===== src/rtl/sccb_write_arbiter.sv =====
// Two-requester arbiter in front of a shared SCCB write engine: loads slave/reg/data, kicks the
// engine, retries on NACK or timeout. Optional bank-select prefix writes under SCCB_BANK_CACHE_EN.
module sccb_write_arbiter #(
    parameter logic [7:0] SLAVE_ADDR = 8'h60,
    parameter int         MAX_RETRY  = 3,
    parameter int         TIMEOUT    = 1023
) (
    input  logic        clk,
    input  logic        reset_n,
    input  logic        ce,
    input  logic [1:0]  req_valid,
    input  logic [15:0] req_reg,
    input  logic [15:0] req_data,
    input  logic [1:0]  req_bank,
    output logic [1:0]  req_ready,
    output logic [1:0]  done,
    output logic        err,
    output logic        busy,
    output logic [2:0]  i2c_address,
    output logic [7:0]  i2c_writedata,
    output logic        i2c_write,
    input  logic        i2c_ready,
    input  logic        i2c_success
);

`ifdef SCCB_BANK_CACHE_EN
    localparam bit BANK_CACHE = 1'b1;
`else
    localparam bit BANK_CACHE = 1'b0;
`endif
    localparam int               TMO_W    = (TIMEOUT < 2) ? 1 : $clog2(TIMEOUT + 1);
    localparam logic [TMO_W-1:0] TMO_LAST = TMO_W'(TIMEOUT - 1);

    typedef enum logic [2:0] {
        IDLE, LD_SLV, LD_REG, LD_DAT, GO, WAIT_BUSY, WAIT_DONE, RESP
    } state_t;

    state_t           state;
    logic             rr_ptr;
    logic             gnt;
    logic [7:0]       reg_q;
    logic [7:0]       data_q;
    logic             bank_q;
    logic [3:0]       retry_cnt;
    logic [TMO_W-1:0] tmo_cnt;
    logic             fail_q;
    logic             prefix;
    logic             cache_vld;
    logic             cache_bank;

    logic             pick;
    logic [7:0]       pick_reg;
    logic [7:0]       pick_data;
    logic             need_prefix;
    logic             tmo_hit;
    logic             attempt_end;
    logic             attempt_ok;
    logic             can_retry;

    always_comb begin
        pick = rr_ptr;
        if (req_valid == 2'b01)
            pick = 1'b0;
        else if (req_valid == 2'b10)
            pick = 1'b1;
        pick_reg  = pick ? req_reg[15:8]  : req_reg[7:0];
        pick_data = pick ? req_data[15:8] : req_data[7:0];
    end

    // A direct write to 0xFF already selects the bank, so it never needs a prefix.
    assign need_prefix = BANK_CACHE && (reg_q != 8'hFF) && (!cache_vld || (cache_bank != bank_q));
    assign tmo_hit     = (tmo_cnt >= TMO_LAST);
    assign attempt_ok  = (state == WAIT_DONE) && i2c_ready && i2c_success;
    assign attempt_end = ((state == WAIT_BUSY) && i2c_ready && tmo_hit) ||
                         ((state == WAIT_DONE) && (i2c_ready || tmo_hit));
    assign can_retry   = (int'(retry_cnt) < MAX_RETRY);

    always_ff @(posedge clk or negedge reset_n) begin
        if (!reset_n) begin
            state         <= IDLE;
            rr_ptr        <= 1'b0;
            gnt           <= 1'b0;
            reg_q         <= '0;
            data_q        <= '0;
            bank_q        <= 1'b0;
            retry_cnt     <= '0;
            tmo_cnt       <= '0;
            fail_q        <= 1'b0;
            prefix        <= 1'b0;
            cache_vld     <= 1'b0;
            cache_bank    <= 1'b0;
            req_ready     <= '0;
            done          <= '0;
            err           <= 1'b0;
            busy          <= 1'b0;
            i2c_address   <= '0;
            i2c_writedata <= '0;
            i2c_write     <= 1'b0;
        end else begin
            req_ready <= '0;
            done      <= '0;
            err       <= 1'b0;
            i2c_write <= 1'b0;
            if (ce) begin
                case (state)
                    IDLE: if (|req_valid) begin
                        gnt             <= pick;
                        req_ready[pick] <= 1'b1;
                        reg_q           <= pick_reg;
                        data_q          <= pick_data;
                        bank_q          <= req_bank[pick];
                        busy            <= 1'b1;
                        fail_q          <= 1'b0;
                        retry_cnt       <= '0;
                        prefix          <= 1'b0;
                        if (BANK_CACHE && (pick_reg == 8'hFF)) begin
                            cache_vld  <= 1'b1;
                            cache_bank <= pick_data[0];
                        end
                        i2c_address   <= 3'd1;
                        i2c_writedata <= SLAVE_ADDR;
                        i2c_write     <= 1'b1;
                        state         <= LD_SLV;
                    end
                    LD_SLV: begin
                        prefix        <= need_prefix;
                        i2c_address   <= 3'd2;
                        i2c_writedata <= need_prefix ? 8'hFF : reg_q;
                        i2c_write     <= 1'b1;
                        state         <= LD_REG;
                    end
                    LD_REG: begin
                        i2c_address   <= 3'd3;
                        i2c_writedata <= prefix ? {7'b0, bank_q} : data_q;
                        i2c_write     <= 1'b1;
                        state         <= LD_DAT;
                    end
                    LD_DAT: begin
                        i2c_address   <= 3'd0;
                        i2c_writedata <= 8'h01;
                        i2c_write     <= 1'b1;
                        state         <= GO;
                    end
                    GO: begin
                        i2c_address   <= 3'd0;
                        i2c_writedata <= 8'h00;
                        tmo_cnt       <= '0;
                        state         <= WAIT_BUSY;
                    end
                    WAIT_BUSY, WAIT_DONE: begin
                        if (!attempt_end) begin
                            tmo_cnt <= tmo_cnt + 1'b1;
                            if ((state == WAIT_BUSY) && !i2c_ready)
                                state <= WAIT_DONE;
                        end else if (attempt_ok && prefix) begin
                            // Bank selected: run the requested write with a fresh retry budget.
                            prefix        <= 1'b0;
                            cache_vld     <= 1'b1;
                            cache_bank    <= bank_q;
                            retry_cnt     <= '0;
                            i2c_address   <= 3'd2;
                            i2c_writedata <= reg_q;
                            i2c_write     <= 1'b1;
                            state         <= LD_REG;
                        end else if (attempt_ok) begin
                            state <= RESP;
                        end else if (can_retry) begin
                            retry_cnt     <= retry_cnt + 4'd1;
                            i2c_address   <= 3'd2;
                            i2c_writedata <= prefix ? 8'hFF : reg_q;
                            i2c_write     <= 1'b1;
                            state         <= LD_REG;
                        end else begin
                            fail_q    <= 1'b1;
                            prefix    <= 1'b0;
                            cache_vld <= 1'b0;
                            state     <= RESP;
                        end
                    end
                    RESP: begin
                        done[gnt] <= 1'b1;
                        err       <= fail_q;
                        busy      <= 1'b0;
                        rr_ptr    <= ~gnt;
                        retry_cnt <= '0;
                        state     <= IDLE;
                    end
                    default: state <= IDLE;
                endcase
            end
        end
    end

endmodule


===== config.mk =====
export PLATFORM = asap7
export DESIGN_NAME = sccb_write_arbiter
export DESIGN_NICKNAME = d
export VERILOG_FILES = /design/src/rtl/sccb_write_arbiter.sv
export SDC_FILE = /design/constraint.sdc
export NUM_CORES = 1
export LEC_CHECK = 0
export BUFFER_PORTS_ARGS = -buffer_cell BUFx2_ASAP7_75t_R
export CAP_MARGIN = 10
export CORE_UTILIZATION = 45
export CORNER = TC
export CTS_BUF_LIST = BUFx4_ASAP7_75t_R BUFx8_ASAP7_75t_R BUFx16f_ASAP7_75t_R
export CTS_CLUSTER_DIAMETER = 50
export DETAILED_ROUTE_END_ITERATION = 6
export GPL_TIMING_DRIVEN = 0
export PLACE_DENSITY = 0.72
export SLEW_MARGIN = 20
export SYNTH_ARGS = -nofsm -noshare
export SYNTH_HDL_FRONTEND = slang
export SYNTH_SLANG_ARGS = --single-unit

===== constraint.sdc =====
# times in ps, capacitances in fF
create_clock -name clk -period 370 [get_ports clk]
set_clock_uncertainty 10 [all_clocks]
set_input_delay 74 -clock clk [delete_from_list [all_inputs] [get_ports clk]]
set_output_delay 74 -clock clk [all_outputs]
set_load 10 [all_outputs]

==> results.py, run 1 <==
metrics = {
    "run_status": {
        "status": "finished clean",
    },
    "die": {
        "fp.dieH_um": 11.6,
        "row_count": 35,
        "die_area_um2": 134,
        "die_w_um": 11.6,
        "ioPinCount": 59,
        "core_area_um2": 89.8,
        "initial_utilization": 0.458,
    },
    "logic_synthesis": {
        "synthDistinctLibCells": 33,
        "yosys_warnings": 1,
        "syn_avg_cell_area_um2": 0.149,
        "ys_seq_elements": 53,
        "ys_async_sr_fraction": 1.00,
        "synthFlopType": "DFFASRHQNx1",
        "syn_area_um2": 41.2,
        "syn_inst": 276,
        "ys_seq_area_frac": 0.488,
    },
    "grt": {
        "grt_use_m2": 0.175,
        "grt-ovfl-total": 0,
        "grt_pass1_wl_um": 1290,
        "grt_use_total": 0.0730,
        "grt_pass1_vias": 2772,
        "busiest_layer": "M2",
        "m3_usage": 0.134,
        "m4_usage": 0.0217,
        "grt_max_degree": 54,
    },
    "clocking": {
        "cts_max_level": 2,
        "worstSkewPairLatency_ps": 60,
        "clockBufferDepth": 2,
        "ctsHoldBuffers": 0,
        "cts_resized": 0,
        "cts_setup_buffers": 0,
        "clock-sinks": 53,
        "clkTransAtPathRegs_ps": 29,
        "cts_tree": "built",
        "clock-root-buffer": "BUFx4",
        "numCtsBuffers": 5,
    },
    "power_and_ir_drop": {
        "irDropWorstVdd_mv": 5.96,
        "p_int_mw": 0.472,
        "leakage_nw": 33.4,
        "p_per_area_nw_per_um2": 16900,
        "clockPowerShare": 0.105,
        "netSwitchingFraction": 0.450,
        "combPwrFrac": 0.569,
        "p_sw_mw": 0.386,
        "power_mw": 0.858,
        "pwr-share-seq": 0.326,
    },
    "timing": {
        "min_period_over_period": 0.934,
        "tightest_slew_ps": 64.1,
        "hold_violations": 0,
        "fin_ws_ps": 24.3,
        "setup_viol": 0,
        "grt_setup_unrepaired": "false",
        "report.final.slew_viol_count": 0,
        "max_slew_margin": 0.800,
        "fmax_mhz": 2890,
        "finalSetupTns_ps": 0,
        "period_needed_ps": 346,
        "timing.hold.ws_ps": 2.74,
    },
    "route": {
        "drc_errors": 0,
        "wire_per_inst_um": 1.70,
        "ant_nets": 0,
        "vias": 2991,
        "routed_wl_um": 788,
        "dr.pass1.iters": 3,
        "drtIter0Drc": 81,
        "vias_per_cell": 6.46,
    },
    "setup_path": {
        "crit_chain": "INVx1, AND4x1, OR3x1, NOR2x1, NAND2x1, AND3x1",
        "r2r_cells": 6,
        "cp_slowest_cell": "DFFASRHQNx1",
        "regToRegStartpoint": "state[1]$_DFFE_PN0P_",
        "startpoint": "state[1]$_DFFE_PN0P_",
        "path_buf_inv": 1,
        "crit_required_ps": 402,
        "cp_slowest_stage_delay_ps": 88,
        "critPathKind": "register to register",
        "cp_max_fo": 8,
        "arrival_ps": 377,
        "cp-start-kind": "register",
        "ff2ff_setup_slack_ps": 24,
        "r2r_end": "tmo_cnt[9]$_DFFE_PN0P_",
        "cpLargestDelayFamily": "simple AND/OR/NAND/NOR gates",
        "critPathCaptureType": "register",
    },
    "placement": {
        "gp_congestion": 0.540,
        "placed_cells": 453,
        "dp_slack_ps": 28.1,
        "dpl.hpwl_um": 608,
        "io_buffers": 55,
        "placed_area_um2": 49.5,
    },
    "layout": {
        "stdcell_count": 463,
        "final_nets": 433,
        "postLayoutCoreUtil": 0.567,
        "postLayoutCellArea_um2": 50.9,
        "num-fill-cells": 506,
        "syn_to_final_growth_pct": 23.7,
        "drive_above_1_share": 0.372,
        "diodes": 0,
    },
    "min_path": {
        "hp-class": "primary input to async pin",
    },
    "job": {
        "maxCapViolations": 0,
    },
}
## metal layers
layer  part of all wire  wire length, um
M7                    0                0
M6                    0                0
M5                0.056               44
M4                0.090               71
M3                 0.46              359
M2                 0.40              313
## how the worst max path moves through the flow
stage | to | slack, ps | cells past startpoint
floorplan | i2c_address[0]$_DFFE_PN0P_ | 45 | 6
global placement | tmo_cnt[9]$_DFFE_PN0P_ | 32 | 6
detailed placement | tmo_cnt[9]$_DFFE_PN0P_ | 28 | 6
CTS | tmo_cnt[9]$_DFFE_PN0P_ | 25 | 6
global route | tmo_cnt[4]$_DFFE_PN0P_ | 10 | 6
finish | tmo_cnt[9]$_DFFE_PN0P_ | 24 | 6
## cells in the final DEF, fill, tap and decap left out, types with 12 or more instances in the layout
| cell | count |
|---|---|
| AOI21x1 | 12 |
| DFFASRHQNx1 | 53 |
| TIEHIx1 | 53 |
| AO222x2 | 17 |
| OA21x2 | 12 |
| NAND2x1 | 12 |
| BUFx2 | 61 |
| INVx1 | 49 |
| AND3x1 | 15 |
| NOR2x1 | 14 |
## sequential cells by signal, indices dropped and copies added (netlist names), 3 cells and up
register / cells
data_q: 8
i2c_writedata: 8
reg_q: 8
retry_cnt: 4
state: 3
tmo_cnt: 10
## synth_stat cells (all sizes together), types with 7 or more instances
| library cell | n | share of area |
|---|---|---|
| BUF | 13 | 0.029 |
| OA22 | 7 | 0.025 |
| AO222 | 17 | 0.072 |
| INV | 49 | 0.052 |
| NOR2 | 14 | 0.030 |
| OAI21 | 7 | 0.020 |
| NAND2 | 13 | 0.029 |
| AND2 | 10 | 0.021 |
| AND3 | 15 | 0.032 |
| OR3 | 9 | 0.019 |
| OA21 | 12 | 0.030 |
| OR2 | 8 | 0.017 |
| AOI21 | 12 | 0.034 |
| DFFASRHQN | 53 | 0.49 |
| OA211 | 7 | 0.020 |
| AO21 | 8 | 0.017 |
## layout make-up
cell class / instances / area, um2 / area share
Buffer: 13 / 1.20 / 0.0235
Clock buffer: 6 / 0.685 / 0.0135
Clock inverter: 2 / 0.160 / 0.00315
Inverter: 49 / 2.14 / 0.0421
Multi-Input combinational cell: 159 / 17.7 / 0.347
Sequential cell: 53 / 20.1 / 0.395
Tap cell: 70 / 2.04 / 0.0401
Tie cell: 54 / 2.36 / 0.0464
Timing Repair Buffer: 57 / 4.59 / 0.0902
## worst reg2reg max path: cells and delay by family, from the launching register on
| family | cells | stage delay (ps) |
|---|---|---|
| AND/OR/NAND/NOR | 5 | 194 |
| flip-flops | 1 | 88 |
| buffers and inverters | 1 | 36 |
## power groups by stage
| stage | sequential (mW) | clock [mW] | combinational [mW] |
|---|---|---|---|
| final | 0.280 | 0.0902 | 0.489 |
| after global routing | 0.284 | 0.0962 | 0.513 |
| after CTS | 0.279 | 0.0915 | 0.489 |
| after detailed placement | 0.284 | 0 | 0.488 |
| after global placement | 0.283 | 0 | 0.484 |
| after floorplan | 0.275 | 0 | 0.423 |
## kinds of logic (layout without fill, tap and decap cells)
family | count (synthesis) | after routing | share of synthesized area
compound gates | 78 | 78 | 0.245
simple gates | 78 | 78 | 0.172
buf+inv | 62 | 127 | 0.0811
flops | 53 | 53 | 0.488
xor+xnor | 3 | 3 | 0.0120
other cells | 2 | 54 | 0.00212
Power figures use the tool's default switching activity.
==> inputs of run 2 (changes only) <==
--- a/config.mk
+++ b/config.mk
@@ -5,6 +5,7 @@
 export SDC_FILE = /design/constraint.sdc
 export NUM_CORES = 1
 export LEC_CHECK = 0
+export ABC_AREA = 1
 export BUFFER_PORTS_ARGS = -buffer_cell BUFx2_ASAP7_75t_R
 export CAP_MARGIN = 10
 export CORE_UTILIZATION = 45
==> run 2 against run 1 <==
Compared with the run above:
- wire length rose by 1.4%
- synthesized cell count up 14%
- largest cell class is now multi-input combinational cells
- highest routed layer unchanged
- worst setup slack worse by 6.5 ps
- critical endpoint is now tmo_cnt[0]$_DFFE_PN0P_
==> results.py, run 2 <==
metrics = {
    "run_status": {
        "status": "finished clean",
    },
    "die": {
        "ioPinCount": 59,
        "row_count": 36,
        "die_area_um2": 144,
        "core_area_um2": 96.6,
        "initial_utilization": 0.465,
        "die_w_um": 12.0,
        "fp.dieH_um": 12.0,
    },
    "grt": {
        "grt_pass1_vias": 2914,
        "grt_max_degree": 54,
        "grt-ovfl-total": 0,
        "grt_use_total": 0.0695,
        "grt_pass1_wl_um": 1350,
    },
    "layout": {
        "final_nets": 471,
        "final_common_cell": "BUFx2",
        "drive_above_1_share": 0.271,
        "syn_to_final_growth_pct": 21.9,
        "largest_register_ffs": 10,
        "diodes": 0,
        "top_register": "tmo_cnt",
        "final_cell_mix": "BUFx2, DFFASRHQNx1, TIEHIx1, INVx1, NOR2x1",
    },
    "setup_path": {
        "crit_required_ps": 404,
        "cpLargestDelayFamily": "simple AND/OR/NAND/NOR gates",
        "cp_max_fo": 9,
        "startpoint": "state[2]$_DFFE_PN0P_",
        "arrival_ps": 386,
        "critPathKind": "register to register",
        "cp_slowest_stage_delay_ps": 105,
        "cp-start-kind": "register",
        "cp_slowest_cell": "DFFASRHQNx1",
        "regToRegStartpoint": "state[2]$_DFFE_PN0P_",
        "path_buf_inv": 2,
        "critPathCaptureType": "register",
        "crit_chain": "INVx11, NAND3x2, NOR2x2, INVx2, OAI21x1, NOR2x2, NAND2x1, NAND2x1, AND2x2",
    },
    "min_path": {
        "hp-class": "primary input to async pin",
    },
    "job": {
        "maxCapViolations": 0,
    },
    "power_and_ir_drop": {
        "pwr-share-seq": 0.314,
        "p_int_mw": 0.472,
        "irDropWorstVdd_mv": 5.10,
        "power_mw": 0.924,
        "clockPowerShare": 0.093,
        "leakage_nw": 34.6,
        "p_per_area_nw_per_um2": 16900,
        "combPwrFrac": 0.593,
        "netSwitchingFraction": 0.489,
        "p_sw_mw": 0.451,
    },
    "route": {
        "m3_length_um": 365,
        "ant_nets": 0,
        "wl_m4_um": 63,
        "vias_per_cell": 5.89,
        "dr.pass1.iters": 4,
        "routed_wl_um": 799,
        "drc_errors": 0,
        "vias": 2963,
        "drt-m2-wl_um": 334,
        "wire_per_inst_um": 1.59,
        "drtIter0Drc": 90,
    },
    "timing": {
        "min_period_over_period": 0.952,
        "setup_viol": 0,
        "finalSetupTns_ps": 0,
        "max_slew_margin": 0.680,
        "grt_setup_unrepaired": "false",
        "tightest_slew_ps": 102,
        "report.final.slew_viol_count": 0,
        "period_needed_ps": 352,
        "fmax_mhz": 2840,
        "hold_violations": 0,
    },
    "logic_synthesis": {
        "synth_top_cell_by_area": "DFFASRHQNx1",
        "yosys_warnings": 1,
        "synthTopCellsByArea": "DFFASRHQNx1, NOR2x1, INVx1",
        "ys_seq_area_frac": 0.447,
        "syn_avg_cell_area_um2": 0.143,
        "ys_seq_elements": 53,
        "synth_commonest_cells": "DFFASRHQNx1, INVx1, NOR2x1, NAND2x1, AOI21x1",
        "ys_async_sr_fraction": 1.00,
        "syn_inst": 314,
        "synthFlopType": "DFFASRHQNx1",
        "syn_area_um2": 44.9,
        "synthDistinctLibCells": 34,
        "synth_top_area_frac": 0.447,
        "synth_most_common_cell": "DFFASRHQNx1",
    },
    "clocking": {
        "cts_max_level": 2,
        "cts_tree": "built",
        "clock-sinks": 53,
        "clkTransAtPathRegs_ps": 32,
        "clock-root-buffer": "BUFx4",
        "ctsHoldBuffers": 0,
        "clockBufferDepth": 2,
        "cts_setup_buffers": 0,
        "numCtsBuffers": 5,
        "worstSkewPairLatency_ps": 60,
        "cts_resized": 0,
    },
    "placement": {
        "io_buffers": 55,
        "gp_congestion": 0.535,
        "dpl.hpwl_um": 629,
    },
}
## run 2: power by group through the flow
stage          Clock, mW  Combinational, mW  Sequential [mW]
6_report          0.0856              0.548            0.290
5_1_grt           0.0917              0.576            0.294
4_1_cts           0.0871              0.550            0.291
3_5_place_dp           0              0.549            0.296
3_3_place_gp           0              0.545            0.295
2_1_floorplan          0              0.478            0.290
## run 2: worst reg2reg max path, stage delays in order, from the launching register on
cell         delay, ps
DFFASRHQNx1        105
INVx11              24
NAND3x2             34
NOR2x2              21
INVx2               12
OAI21x1             33
NOR2x2              28
NAND2x1             30
NAND2x1             18
AND2x2              22
## run 2: final cells by class
class / count / area [um2]
fillers: 543 / 41.8
multi-input cells: 191 / 20.9
flip-flops and latches: 53 / 20.1
repair buffers: 57 / 4.51
inverters: 57 / 2.71
tie cells: 54 / 2.36
well taps: 72 / 2.10
plain buffers: 11 / 1.14
clock buffers: 5 / 0.510
clock inverters: 3 / 0.452
## run 2: logic make-up after synthesis
family | count (synthesis) | share of synthesized area
other cells | 2 | 0.00195
compound gates | 80 | 0.209
flops | 53 | 0.447
buf+inv | 68 | 0.0857
xor+xnor | 6 | 0.0214
fa+ha+maj | 1 | 0.00292
simple gates | 104 | 0.231
## run 2: metal layers
| layer | vias to the layer above | share of wire | track usage |
|---|---|---|---|
| M3 | 135 | 0.46 | 0.129 |
| M6 | 0 | 0 | 0 |
| M5 | 0 | 0.045 | 0.0258 |
| M2 | 1606 | 0.42 | 0.163 |
| M4 | 35 | 0.079 | 0.0258 |
| M7 | - | 0 | 0 |
| M1 | 1187 | - | - |
## run 2: per-stage QoR
stage / hold WS (ps) / setup slack [ps] / cells / utilization / instance area [um2]
after floorplan: 42.8 / 47.0 / 366 / - / 47.2
after global placement: 47.2 / 27.3 / 493 / 0.552 / 53.3
after detailed placement: 47.4 / 27.2 / 493 / 0.552 / 53.3
after CTS: 20.7 / 21.4 / 501 / 0.562 / 54.3
after global routing: 4.01 / 8.09 / 503 / 0.567 / 54.7
final: 4.87 / 17.8 / 503 / 0.567 / 54.7
## run 2: path summary, 6_finish.rpt
| check | endpoint | slack (ps) | depth (start not counted) |
|---|---|---|---|
| setup / recovery | tmo_cnt[0]$_DFFE_PN0P_ | 18 | 9 |
| hold / removal | tmo_cnt[7]$_DFFE_PN0P_ | 5 | 1 |
| setup reg to reg | tmo_cnt[0]$_DFFE_PN0P_ | 18 | 9 |
| hold reg to reg | i2c_address[1]$_DFFE_PN0P_ | 46 | 1 |
| max in group asynchronous | reg_q[2]$_DFFE_PN0P_ | 273 | 2 |
| min in group clk | data_q[3]$_DFFE_PN0P_ | 20 | 2 |
==> inputs of run 3 (changes only) <==
--- a/config.mk
+++ b/config.mk
@@ -10,7 +10,7 @@
 export CAP_MARGIN = 10
 export CORE_UTILIZATION = 45
 export CORNER = TC
-export CTS_BUF_LIST = BUFx4_ASAP7_75t_R BUFx8_ASAP7_75t_R BUFx16f_ASAP7_75t_R
+export CTS_BUF_LIST = BUFx16f_ASAP7_75t_R
 export CTS_CLUSTER_DIAMETER = 50
 export DETAILED_ROUTE_END_ITERATION = 6
 export GPL_TIMING_DRIVEN = 0
==> run 3 against run 2 <==
Compared with the run above:
- clock-buffer cell count did not move
- worst setup slack better by 2.8 ps
- fmax is 0.80% higher
- worst hold slack better by 24 ps
- combinational power is essentially flat
- sequential share of layout area down 0.72 points
- core utilization rose by 1.1 points
- register-to-register slack gained 3 ps
- sequential power about the same
- first-iteration DRC count down 16%
- wire length rose by 0.75%
- critical path depth unchanged
==> results.py, run 3 (synthesis gave the netlist of run 2 again) <==
metrics = {
    "run_status": {
        "status": "finished clean",
    },
    "grt": {
        "grt_pass1_vias": 2936,
        "grt_pass1_wl_um": 1360,
        "grt_use_total": 0.0704,
        "grt-ovfl-total": 0,
        "grt_max_degree": 54,
    },
    "layout": {
        "final_common_cell": "BUFx2",
        "final_cell_mix": "BUFx2, DFFASRHQNx1, TIEHIx1, INVx1, NOR2x1",
        "diodes": 0,
        "top_register": "tmo_cnt",
        "drive_above_1_share": 0.271,
        "stdcell_count": 503,
        "syn_to_final_growth_pct": 24.4,
        "largest_register_ffs": 10,
        "final_nets": 471,
    },
    "setup_path": {
        "critPathKind": "register to register",
        "r2r_cells": 9,
        "arrival_ps": 364,
        "cp_max_fo": 9,
        "cpLargestDelayFamily": "simple AND/OR/NAND/NOR gates",
        "cp-start-kind": "register",
        "crit_chain": "INVx11, NAND3x2, NOR2x2, INVx2, OAI21x1, NOR2x2, NAND2x1, NAND2x1, AND2x2",
        "critPathCaptureType": "register",
        "cp_slowest_cell": "DFFASRHQNx1",
        "path_depth": 9,
        "crit_required_ps": 384,
        "cp_slowest_stage_delay_ps": 99,
        "path_buf_inv": 2,
    },
    "timing": {
        "max_slew_margin": 0.680,
        "grt_setup_unrepaired": "false",
        "period_needed_ps": 349,
        "setup_viol": 0,
        "finalSetupTns_ps": 0,
        "min_period_over_period": 0.944,
        "fmax_mhz": 2860,
        "hold_violations": 0,
        "tightest_slew_ps": 102,
        "report.final.slew_viol_count": 0,
    },
    "power_and_ir_drop": {
        "irDropWorstVdd_mv": 6.24,
        "leakage_nw": 36.6,
        "p_sw_mw": 0.463,
        "combPwrFrac": 0.546,
        "clockPowerShare": 0.163,
        "netSwitchingFraction": 0.460,
        "pwr-share-seq": 0.291,
        "p_per_area_nw_per_um2": 18000,
        "p_int_mw": 0.543,
    },
    "clocking": {
        "numCtsBuffers": 5,
        "cts_resized": 0,
        "clockBufferDepth": 2,
        "cts_max_level": 2,
        "clock-root-buffer": "BUFx16f",
        "clkTransAtPathRegs_ps": 13,
        "ctsHoldBuffers": 0,
        "clock-sinks": 53,
        "worstSkewPairLatency_ps": 42,
        "cts_setup_buffers": 0,
        "cts_tree": "built",
    },
    "route": {
        "drc_errors": 0,
        "vias_per_cell": 5.95,
        "dr.pass1.iters": 4,
        "ant_nets": 0,
        "wire_per_inst_um": 1.60,
        "vias": 2992,
        "routed_wl_um": 805,
        "drtIter0Drc": 76,
    },
    "placement": {
        "io_buffers": 55,
        "dpl.hpwl_um": 629,
        "placed_cells": 493,
        "gp_congestion": 0.535,
    },
    "die": {
        "row_count": 36,
        "die_w_um": 12.0,
        "initial_utilization": 0.465,
        "die_area_um2": 144,
        "ioPinCount": 59,
        "fp.dieH_um": 12.0,
        "core_area_um2": 96.6,
    },
    "job": {
        "maxCapViolations": 0,
    },
    "min_path": {
        "hp-class": "primary input to async pin",
    },
}
[run 3: area by class of cell]
class / count / area (um2)
repair buffers: 57 / 4.51
tie cells: 54 / 2.36
clock inverters: 3 / 0.452
flip-flops and latches: 53 / 20.1
plain buffers: 11 / 1.14
clock buffers: 5 / 1.60
multi-input cells: 191 / 20.9
fillers: 550 / 40.7
inverters: 57 / 2.71
well taps: 72 / 2.10
[run 3: final timing paths]
path / slack, ps / startpoint / to
max in group asynchronous: 252 / reset_n / i2c_writedata[4]$_DFFE_PN0P_
min in group clk: 45 / req_data[3] / data_q[3]$_DFFE_PN0P_
worst min register to register: 47 / i2c_address[0]$_DFFE_PN0P_ / i2c_address[0]$_DFFE_PN0P_
worst min-delay path: 28 / reset_n / tmo_cnt[7]$_DFFE_PN0P_
worst max register to register: 21 / state[2]$_DFFE_PN0P_ / tmo_cnt[0]$_DFFE_PN0P_
worst max-delay path: 21 / state[2]$_DFFE_PN0P_ / tmo_cnt[0]$_DFFE_PN0P_
[run 3: power groups by stage]
stage          Combinational, mW  Clock [mW]  Sequential (mW)
6_report                   0.549       0.164            0.293
3_3_place_gp               0.545           0            0.295
2_1_floorplan              0.478           0            0.290
5_1_grt                    0.577       0.171            0.297
4_1_cts                    0.551       0.166            0.293
3_5_place_dp               0.549           0            0.296
[run 3: per-stage QoR]
stage / util / power, mW / hold slack (ps) / worst slack [ps] / cell area [um2]
2_1_floorplan: - / 0.768 / 42.8 / 47.0 / 47.2
3_3_place_gp: 0.552 / 0.841 / 47.2 / 27.3 / 53.3
5_1_grt: 0.578 / 1.04 / 28.9 / 10.6 / 55.8
4_1_cts: 0.573 / 1.01 / 44.8 / 24.4 / 55.3
6_report: 0.578 / 1.01 / 28.4 / 20.6 / 55.8
3_5_place_dp: 0.552 / 0.845 / 47.4 / 27.2 / 53.3
[run 3: worst register-to-register path: cells and delay by family (launching register included)]
family          cells  stage delay [ps]
compound gates      1               33
buf+inv             2               36
simple gates        6              156
flops               1               99
[run 3: per-layer routing]
metal / global-route usage / wire [um]
M2: 0.166 / 335
M3: 0.130 / 363
M5: 0.0272 / 37
M6: 0 / 0
M7: 0 / 0
M4: 0.0244 / 69
